**src/rtl/pid_sequencer_pkg.sv**
```systemverilog
// Shared widths, saturation limits, state encoding and the output
// saturation helper for the PID sequencer.
package pid_sequencer_pkg;

   localparam int E_W        = 6;
   localparam int K_W        = 6;
   localparam int OP_W       = 8;
   localparam int PROD_W     = 14;
   localparam int SUM_W      = 16;
   localparam int U_W        = 8;
   localparam int DIFF_W     = 7;
   localparam int MUL_CYCLES = 6;

   localparam logic signed [SUM_W-1:0] SAT_HI = 16'sd127;
   localparam logic signed [SUM_W-1:0] SAT_LO = -16'sd128;

   typedef enum logic [2:0] {
      IDLE, LOAD, MUL_P, MUL_I, MUL_D, SUM
   } state_t;

   // Clamp a 16-bit signed value into the 8-bit signed range.
   function automatic logic signed [U_W-1:0] sat_u(input logic signed [SUM_W-1:0] x);
      if (x > SAT_HI)
         return SAT_HI[U_W-1:0];
      else if (x < SAT_LO)
         return SAT_LO[U_W-1:0];
      else
         return x[U_W-1:0];
   endfunction

endpackage

```
**src/rtl/pid_sequencer_shift_add_mult.sv**
```systemverilog
// Shared shift-add multiplier: one gain bit per cycle, LSB first, with
// 14-bit signed accumulation of the sign-extended operand.
module pid_shift_add_mult
   import pid_sequencer_pkg::*;
(
   input  logic                     clk,
   input  logic                     rst,
   input  logic                     start,
   input  logic signed [OP_W-1:0]   op,
   input  logic        [K_W-1:0]    k,
   output logic signed [PROD_W-1:0] product,
   output logic                     done
);

   logic signed [OP_W-1:0] op_r;
   logic        [K_W-1:0]  k_r;
   logic        [2:0]      bit_idx;
   logic                   running;

   function automatic logic signed [PROD_W-1:0] sext_op(input logic signed [OP_W-1:0] x);
      return {{(PROD_W-OP_W){x[OP_W-1]}}, x};
   endfunction

   // Bit 0 is consumed on the start edge, bits 1..5 on the following
   // five edges, so the exact product is present six edges after start.
   // NOTE: sequential state uses non-blocking assignments so every register
   // samples the pre-edge values, regardless of statement order.
   always_ff @(posedge clk or posedge rst) begin
      if (rst) begin
         op_r    <= '0;
         k_r     <= '0;
         bit_idx <= '0;
         running <= 1'b0;
         product <= '0;
         done    <= 1'b0;
      end else if (start) begin
         op_r    <= op;
         k_r     <= k;
         product <= k[0] ? sext_op(op) : '0;
         bit_idx <= 3'd1;
         running <= 1'b1;
         done    <= 1'b0;
      end else if (running) begin
         if (k_r[bit_idx])
            product <= product + (sext_op(op_r) <<< bit_idx);
         if (bit_idx == 3'(K_W-1)) begin
            running <= 1'b0;
            done    <= 1'b1;
         end
         bit_idx <= bit_idx + 3'd1;
      end else begin
         done <= 1'b0;
      end
   end

endmodule

```
**src/rtl/pid_sequencer.sv**
```systemverilog
// PID evaluation sequencer: latches a sample, updates integrator and
// difference, runs three products on one shift-add multiplier, saturates u.
module pid_sequencer
   import pid_sequencer_pkg::*;
#(
   parameter int OUT_SHIFT = 2
) (
   input  logic                  clk,
   input  logic                  rst,
   input  logic                  ena,
   input  logic        [E_W-1:0] e,
   input  logic        [K_W-1:0] K_p,
   input  logic        [K_W-1:0] K_i,
   input  logic        [K_W-1:0] K_d,
   output logic signed [U_W-1:0] u,
   output logic                  u_valid,
   output logic                  busy,
   output logic                  overrun
);

   state_t                   state;
   logic signed [E_W-1:0]    e_r;
   logic        [K_W-1:0]    kp_r, ki_r, kd_r;
   logic signed [DIFF_W-1:0] diff_r;
   logic signed [E_W-1:0]    e_prior;
   logic signed [OP_W-1:0]   integ;
   logic        [2:0]        mul_cnt;
   logic signed [PROD_W-1:0] prod_p, prod_i;

   logic signed [OP_W-1:0]   mul_op;
   logic        [K_W-1:0]    mul_k;
   logic                     mul_start;
   logic signed [PROD_W-1:0] mul_product;
   logic                     mul_done;

   logic signed [E_W-1:0]    e_s;
   logic signed [DIFF_W-1:0] diff_next;
   logic signed [SUM_W-1:0]  integ_sum;
   logic signed [SUM_W-1:0]  pid_sum;
   logic signed [SUM_W-1:0]  pid_shifted;

   // Both operands are widened by one bit first, so e - e_prior cannot wrap.
   assign e_s         = $signed(e);
   assign diff_next   = {e_s[E_W-1], e_s} - {e_prior[E_W-1], e_prior};
   assign integ_sum   = {{(SUM_W-OP_W){integ[OP_W-1]}}, integ}
                      + {{(SUM_W-E_W){e_s[E_W-1]}}, e_s};
   assign pid_sum     = {{(SUM_W-PROD_W){prod_p[PROD_W-1]}}, prod_p}
                      + {{(SUM_W-PROD_W){prod_i[PROD_W-1]}}, prod_i}
                      + {{(SUM_W-PROD_W){mul_product[PROD_W-1]}}, mul_product};
   assign pid_shifted = pid_sum >>> OUT_SHIFT;

   assign mul_start = (state == MUL_P || state == MUL_I || state == MUL_D)
                      && (mul_cnt == 3'd0);

   // NOTE: every output of a combinational block gets a default first, so no
   // path through the case statement can leave a latch behind.
   always_comb begin
      mul_op = '0;
      mul_k  = '0;
      case (state)
         MUL_P: begin
            mul_op = {{(OP_W-E_W){e_r[E_W-1]}}, e_r};
            mul_k  = kp_r;
         end
         MUL_I: begin
            mul_op = integ;
            mul_k  = ki_r;
         end
         MUL_D: begin
            mul_op = {{(OP_W-DIFF_W){diff_r[DIFF_W-1]}}, diff_r};
            mul_k  = kd_r;
         end
         default: ;
      endcase
   end

   pid_shift_add_mult u_mult (
      .clk     (clk),
      .rst     (rst),
      .start   (mul_start),
      .op      (mul_op),
      .k       (mul_k),
      .product (mul_product),
      .done    (mul_done)
   );

   always_ff @(posedge clk or posedge rst) begin
      if (rst) begin
         state   <= IDLE;
         e_r     <= '0;
         kp_r    <= '0;
         ki_r    <= '0;
         kd_r    <= '0;
         diff_r  <= '0;
         e_prior <= '0;
         integ   <= '0;
         mul_cnt <= '0;
         prod_p  <= '0;
         prod_i  <= '0;
         u       <= '0;
         u_valid <= 1'b0;
         busy    <= 1'b0;
         overrun <= 1'b0;
      end else begin
         u_valid <= 1'b0;
         overrun <= (state != IDLE) && ena;
         case (state)
            IDLE: begin
               if (ena) begin
                  state <= LOAD;
                  busy  <= 1'b1;
               end
            end
            LOAD: begin
               e_r     <= e_s;
               kp_r    <= K_p;
               ki_r    <= K_i;
               kd_r    <= K_d;
               diff_r  <= diff_next;
               e_prior <= e_s;
               integ   <= sat_u(integ_sum);
               mul_cnt <= '0;
               state   <= MUL_P;
            end
            MUL_P, MUL_I, MUL_D: begin
               // The previous product is complete during the first cycle of the next phase.
               if (mul_done && state == MUL_I) prod_p <= mul_product;
               if (mul_done && state == MUL_D) prod_i <= mul_product;
               if (mul_cnt == 3'(MUL_CYCLES-1)) begin
                  mul_cnt <= '0;
                  case (state)
                     MUL_P:   state <= MUL_I;
                     MUL_I:   state <= MUL_D;
                     default: state <= SUM;
                  endcase
               end else begin
                  mul_cnt <= mul_cnt + 3'd1;
               end
            end
            SUM: begin
               u       <= sat_u(pid_shifted);
               u_valid <= 1'b1;
               busy    <= 1'b0;
               state   <= IDLE;
            end
            default: state <= IDLE;
         endcase
      end
   end

endmodule

```
**config.mk**
```make
export PLATFORM = ihp-sg13g2
export DESIGN_NAME = pid_sequencer
export DESIGN_NICKNAME = d
export VERILOG_FILES = /design/src/rtl/pid_sequencer_pkg.sv /design/src/rtl/pid_sequencer_shift_add_mult.sv /design/src/rtl/pid_sequencer.sv
export SDC_FILE = /design/constraint.sdc
export NUM_CORES = 1
export LEC_CHECK = 0
export ABC_CLOCK_PERIOD_IN_PS = 2600
export BUFFER_PORTS_ARGS = -buffer_cell sg13g2_buf_2
export CORE_MARGIN = 25
export CORE_UTILIZATION = 45
export DETAILED_ROUTE_END_ITERATION = 12
export SYNTH_ARGS = -nofsm -noshare
export SYNTH_HDL_FRONTEND = slang
export SYNTH_HIERARCHICAL = 1
export SYNTH_SLANG_ARGS = --single-unit
```
**constraint.sdc**
```tcl
create_clock -name clk -period 2.6 [get_ports clk]
set_input_delay 0.39 -clock clk [delete_from_list [all_inputs] [get_ports clk]]
set_output_delay 0.39 -clock clk [all_outputs]
set_load 0.02 [all_outputs]
```
==> results_dict.tcl, run 1 <==
set metrics [dict create \
    yosysMostFrequentCell "o21ai_1" \
    fin_ws_ns 0.135 \
    placed_cells 1115 \
    finalCritPeriodShare 0.948 \
    synth_top_flop_cell "dfrbpq_1" \
    worst_pin_slew_ns 0.440 \
    place_ws_ns 0.00325 \
    antenna_found_initial 0 \
    drive_gt1_frac 0.101 \
    final_cells 1189 \
    grt_pass1_wl_mm 45.0 \
    wl_metal2_mm 14.8 \
    crit_path_start_kind "flip-flop" \
    grt_pass1_vias 7547 \
    crit_type "reg -> reg" \
    place_congestion 0.477 \
    netlist_area_mm2 0.0159 \
    die_w_um 238 \
    clkTransAtPathRegs_ns 0.02 \
    syn_area_per_cell_um2 14.8 \
    period_minus_slack_ns 2.47 \
    grt_use_total 0.0636 \
    gr-total-overflow 0 \
    cts_hold_buf 0 \
    path_max_fanout 8 \
    first_iter_violations 362 \
    hold_violations 0 \
    maxCapViolCount 0 \
    clockBufferDepth 3 \
    wl_metal4_um 666 \
    cts_max_level 5 \
    nFillCells 1995 \
    yosys-top-cells-area "dfrbpq_1 (36%), mux2_1 (7.4%), o21ai_1 (7.2%)" \
    taps 0 \
    synthToLayoutAreaGrowth_pct 11.2 \
    vias 7723 \
    cts-root-buf "buf_8" \
    syn-instance-count 1073 \
    hold_path_class "in -> reg" \
    required_ns 2.83 \
    synth_nets 1100 \
    path_cells "xnor2_1 -> xnor2_1 -> a22oi_1 -> and4_2 -> a221oi_1 -> buf_2 -> a21o_1 -> a21oi_2 -> or4_1 -> o21ai_1 -> nand3_1 -> a221oi_1 -> buf_2 -> nand3_1 -> o21ai_1" \
    coreArea_mm2 0.0347 \
    die-height_um 238 \
    row_count 49 \
    routed_wl_mm 27.7 \
    skew_ns 0.0104 \
    synth-seq-area-share 0.361 \
    antenna_cells 0 \
    viasPerCell 6.50 \
    synth.distinct_cells 37 \
    fin_util 0.509 \
    status "complete, but fails checks" \
    max_freq_ghz 0.406 \
    cts-buffers-inserted 49 \
    yosysWarnings 4 \
    wl_per_cell_um 23.3 \
    drc 0 \
    synth.top_cell.area_share 0.361 \
    violations "fanout limit" \
    clk_latency_ns 0.37 \
    firstDrtPassIters 5 \
    final_area_mm2 0.0176 \
    start_util 0.457 \
    end_kind "flip-flop" \
    nets 1207 \
    slowest_stage "or4_1" \
    dpl.hpwl_mm 21.0 \
    pin_count 38 \
    cp_num_buf_inv 2 \
    cpPeakStageDelay_ns 0.28 \
    cpLargestDelayFamily "compound AO/OA/AOI/OAI gates" \
    tritoncts "done" \
    finalMaxSlewViolations 0 \
    clkSinkCount 117 \
    ys_seq_elements 117 \
    finalSetupViolations 0 \
    yosys-top-cells-count "o21ai_1 (125), dfrbpq_1 (117), nand2_1 (102)" \
    dieArea_mm2 0.0565 \
    cp.arrival_ns 2.70 \
    rsz0062_at_grt "true" \
    grt_max_degree 17 \
    io_buffers 37 \
    drv_fanout 1 \
    post_dp_cell_area_mm2 0.0159 \
    drtAntennaViolNets 0 \
    synth_top_area_cell "dfrbpq_1" \
    dr_wl_metal3_mm 12.1 \
    max-slew-margin-rel 0.825 \
]
## final cells by class
cell class / count / area (um2) / area share
Sequential cell: 117 / 5740 / 0.325
Timing Repair Buffer: 151 / 1200 / 0.0678
Inverter: 55 / 303 / 0.0172
Clock buffer: 49 / 1500 / 0.0852
Clock inverter: 11 / 59.9 / 0.00339
Multi-Input combinational cell: 806 / 8840 / 0.501
## cell families after synthesis
kind of cell    after synthesis  synth area share
xor+xnor                     81            0.0741
simple gates                366             0.203
compound gates              280             0.180
mux                          79             0.100
buf+inv                     150            0.0818
flops                       117             0.361
## layer usage
metal | vias up | track usage | share of wire
Metal2 | 3509 | 0.157 | 0.54
Metal4 | 0 | 0 | 0.024
Metal1 | 4063 | - | -
Metal3 | 151 | 0.103 | 0.44
Metal5 | - | 0 | 0
## worst paths after layout
path | cells after the start | startpoint | slack [ns] | end
worst max-delay path | 15 | prod_p[6]$_DFFE_PP0P_ | 0.13 | u[5]$_DFFE_PP0P_
max in group asynchronous | 5 | rst | 1.59 | u[1]$_DFFE_PP0P_
worst min register to register | 2 | diff_r[5]$_DFFE_PP0P_ | 0.28 | diff_r[5]$_DFFE_PP0P_
worst max register to register | 15 | prod_p[6]$_DFFE_PP0P_ | 0.13 | u[5]$_DFFE_PP0P_
worst min-delay path | 2 | K_d[1] | 0.21 | kd_r[1]$_DFFE_PP0P_
min in group asynchronous | 2 | rst | 0.42 | u_mult/product[11]$_DFFE_PP0P_
## registers in the layout (all words and copies together) (netlist names), 3 cells and up
name	count
ki_r	6
integ	8
kd_r	6
u_mult/k_r	6
kp_r	6
prod_i	14
mul_cnt	3
u_mult/product	14
u	8
e_prior	6
diff_r	7
state	3
u_mult/bit_idx	3
u_mult/op_r	8
prod_p	14
## worst reg2reg max path: stages (launching register included)
cell and delay [ns]:
dfrbpq_2 0.21, xnor2_1 0.14, xnor2_1 0.20, a22oi_1 0.12, and4_2 0.12, a221oi_1 0.17, buf_2 0.15, a21o_1 0.12
a21oi_2 0.05, or4_1 0.28, o21ai_1 0.21, nand3_1 0.13, a221oi_1 0.15, buf_2 0.15, nand3_1 0.09, o21ai_1 0.05
## per-stage QoR
stage                     setup TNS [ns]  hold WS (ns)
after floorplan                        0         0.263
after global placement                 0         0.271
after detailed placement               0         0.277
after CTS                              0         0.178
after global routing              -0.298         0.162
final                                  0         0.211
## cell usage in the layout, fill, tap and decap left out, drive strengths merged, types with 5 or more instances in the layout
cell type	instances
o21ai	125
mux2	72
xnor2	61
nand2	102
and4	9
a21o	33
and3	11
nand3b	7
nor4	8
inv	66
a22oi	46
nand3	48
a221oi	20
buf	200
dfrbpq	117
nor2b	12
mux4	7
nand4	12
and2	27
nor3	20
nand2b	22
or2	10
xor2	20
or3	5
nor2	69
a21oi	56
## what timing repair did
action / in CTS / in global routing
gates resized for setup: 0 / 14
endpoints found under the setup margin: 4 / 8
setup buffers: 1 / 14
pin swaps: 1 / 22
Power of run 1 is not shown: default switching activity piles up to over one toggle a cycle in this logic, so the estimate is an artifact.
==> run 2: changes to the inputs <==
--- a/config.mk
+++ b/config.mk
@@ -7,6 +7,7 @@
 export LEC_CHECK = 0
 export ABC_CLOCK_PERIOD_IN_PS = 2600
 export BUFFER_PORTS_ARGS = -buffer_cell sg13g2_buf_2
+export CORE_ASPECT_RATIO = 2
 export CORE_MARGIN = 25
 export CORE_UTILIZATION = 45
 export DETAILED_ROUTE_END_ITERATION = 12
==> run 2 against run 1 <==
  * Worst setup slack lost 0.10 ns
  * Critical path depth grew 3
  * Maximum frequency shrank 3.9%
  * The flow still finishes with violations (fanout limit)
  * Critical endpoint is now u[2]$_DFFE_PP0P_
  * Die area grew 2.0%
  * Largest cell class unchanged
==> results_dict.tcl, run 2 (synthesis gave the netlist of run 1 again) <==
set metrics [dict create \
    status "complete, but fails checks" \
    violations "fanout limit" \
    finalSetupViolations 0 \
    clkTransAtPathRegs_ns 0.02 \
    die-height_um 316 \
    pin_count 38 \
    wl_metal2_mm 18.7 \
    final_cells 1212 \
    hold_violations 0 \
    reg2reg_slack_ns 0.03 \
    grt_use_total 0.0721 \
    top_regs "prod_i x14, prod_p x14, u_mult/product x14" \
    viasPerCell 6.59 \
    maxCapViolCount 0 \
    worst_pin_slew_ns 0.641 \
    end_kind "flip-flop" \
    clkSinkCount 117 \
    dpl.hpwl_mm 24.0 \
    firstDrtPassIters 5 \
    dr_wl_metal3_mm 9.79 \
    path_max_fanout 7 \
    grt_pass1_wl_mm 48.6 \
    die_w_um 183 \
    gr-total-overflow 0 \
    layout_common_cells "o21ai_1 (125), buf_1 (119), dfrbpq_1 (112)" \
    crit_path_start_kind "flip-flop" \
    io_buffers 37 \
    dieArea_mm2 0.0577 \
    cts_hold_buf 0 \
    place_congestion 0.477 \
    cp.arrival_ns 2.80 \
    grt_pass1_vias 7473 \
    routed_wl_mm 30.4 \
    wl_metal4_mm 1.93 \
    vias 7989 \
    cts-root-buf "buf_8" \
    wl_per_cell_um 25.1 \
    required_ns 2.83 \
    drtAntennaViolNets 0 \
    antenna_cells 0 \
    cts-buffers-inserted 49 \
    crit_type "reg -> reg" \
    drc 0 \
    nets 1230 \
    cts_max_level 5 \
    drive_gt1_frac 0.106 \
    finalCritPeriodShare 0.987 \
    clk_latency_ns 0.37 \
    drv_fanout 1 \
    row_count 69 \
    rsz0062_at_grt "true" \
    antenna_found_initial 0 \
    coreArea_mm2 0.0344 \
    tritoncts "done" \
    first_iter_violations 636 \
    skew_ns 0.00858 \
    clockBufferDepth 3 \
    placed_cells 1133 \
    max_freq_ghz 0.390 \
    finalMaxSlewViolations 0 \
    period_minus_slack_ns 2.57 \
    hold_path_class "in -> reg" \
    grt_max_degree 17 \
    synthToLayoutAreaGrowth_pct 12.4 \
    start_util 0.461 \
    taps 0 \
    final_common_cell "o21ai_1" \
    max-slew-margin-rel 0.744 \
]
-- run 2: cell count changes in the layout (fill, tap and decap cells not counted), sizes merged --
| cell | delta |
|---|---|
| buf | +23 |
-- run 2: final timing paths --
| check | start | end | cells past startpoint |
|---|---|---|---|
| hold / removal | ena | overrun$_DFF_PP0_ | 3 |
| setup / recovery | u_mult/product[6]$_DFFE_PP0P_ | u[2]$_DFFE_PP0P_ | 18 |
| max in group asynchronous | rst | prod_p[3]$_DFFE_PP0P_ | 4 |
| hold reg to reg | diff_r[3]$_DFFE_PP0P_ | diff_r[3]$_DFFE_PP0P_ | 2 |
| min in group asynchronous | rst | u_mult/k_r[0]$_DFFE_PP0P_ | 2 |
| setup reg to reg | u_mult/product[6]$_DFFE_PP0P_ | u[2]$_DFFE_PP0P_ | 18 |
-- run 2: repair_timing --
action                     CTS  global route
gates resized for setup      0            18
setup endpoints to repair    7             9
pin swaps                    1            23
setup buffers                1            18
gates cloned                 0             0
-- run 2: worst max-delay path, cell delays in order (launching register included) --
cell,delay (ns)
dfrbpq_1,0.21
o21ai_1,0.23
a21oi_2,0.13
o21ai_1,0.11
and4_2,0.22
nand4_1,0.16
buf_1,0.10
a21o_1,0.12
buf_2,0.11
a221oi_1,0.20
nor4_2,0.09
nand4_1,0.06
buf_2,0.09
nand4_1,0.10
buf_2,0.11
o21ai_1,0.05
buf_2,0.14
nand3_1,0.08
o21ai_1,0.10
-- run 2: metal layers --
| layer | track usage | share of wire | vias to the layer above |
|---|---|---|---|
| Metal5 | 0 | 0 | - |
| Metal4 | 0.00132 | 0.063 | 0 |
| Metal3 | 0.0804 | 0.32 | 273 |
| Metal2 | 0.224 | 0.61 | 3586 |
| Metal1 | - | - | 4130 |
-- run 2: layout make-up --
class | instances | area [um2]
clock buffer | 49 | 1500
multi-input combinational | 806 | 8860
timing repair buffer | 174 | 1370
inverter | 55 | 303
clock inverter | 11 | 59.9
sequential | 117 | 5740
fill | 2010 | 16600
-- run 2: stage by stage --
step / TNS [ns] / instance area, um2 / hold slack, ns / worst slack (ns) / utilization
finish: 0 / 17800 / 0.205 / 0.0337 / 0.518
global route: -0.892 / 17800 / 0.162 / -0.150 / 0.518
detailed placement: -0.0658 / 16100 / 0.284 / -0.0210 / 0.467
floorplan: 0 / 15900 / 0.263 / 0.193 / -
global placement: 0 / 16100 / 0.272 / 0.0532 / 0.467
CTS: 0 / 17600 / 0.181 / 0.0143 / 0.512
Power of run 2 is left out for the same reason.
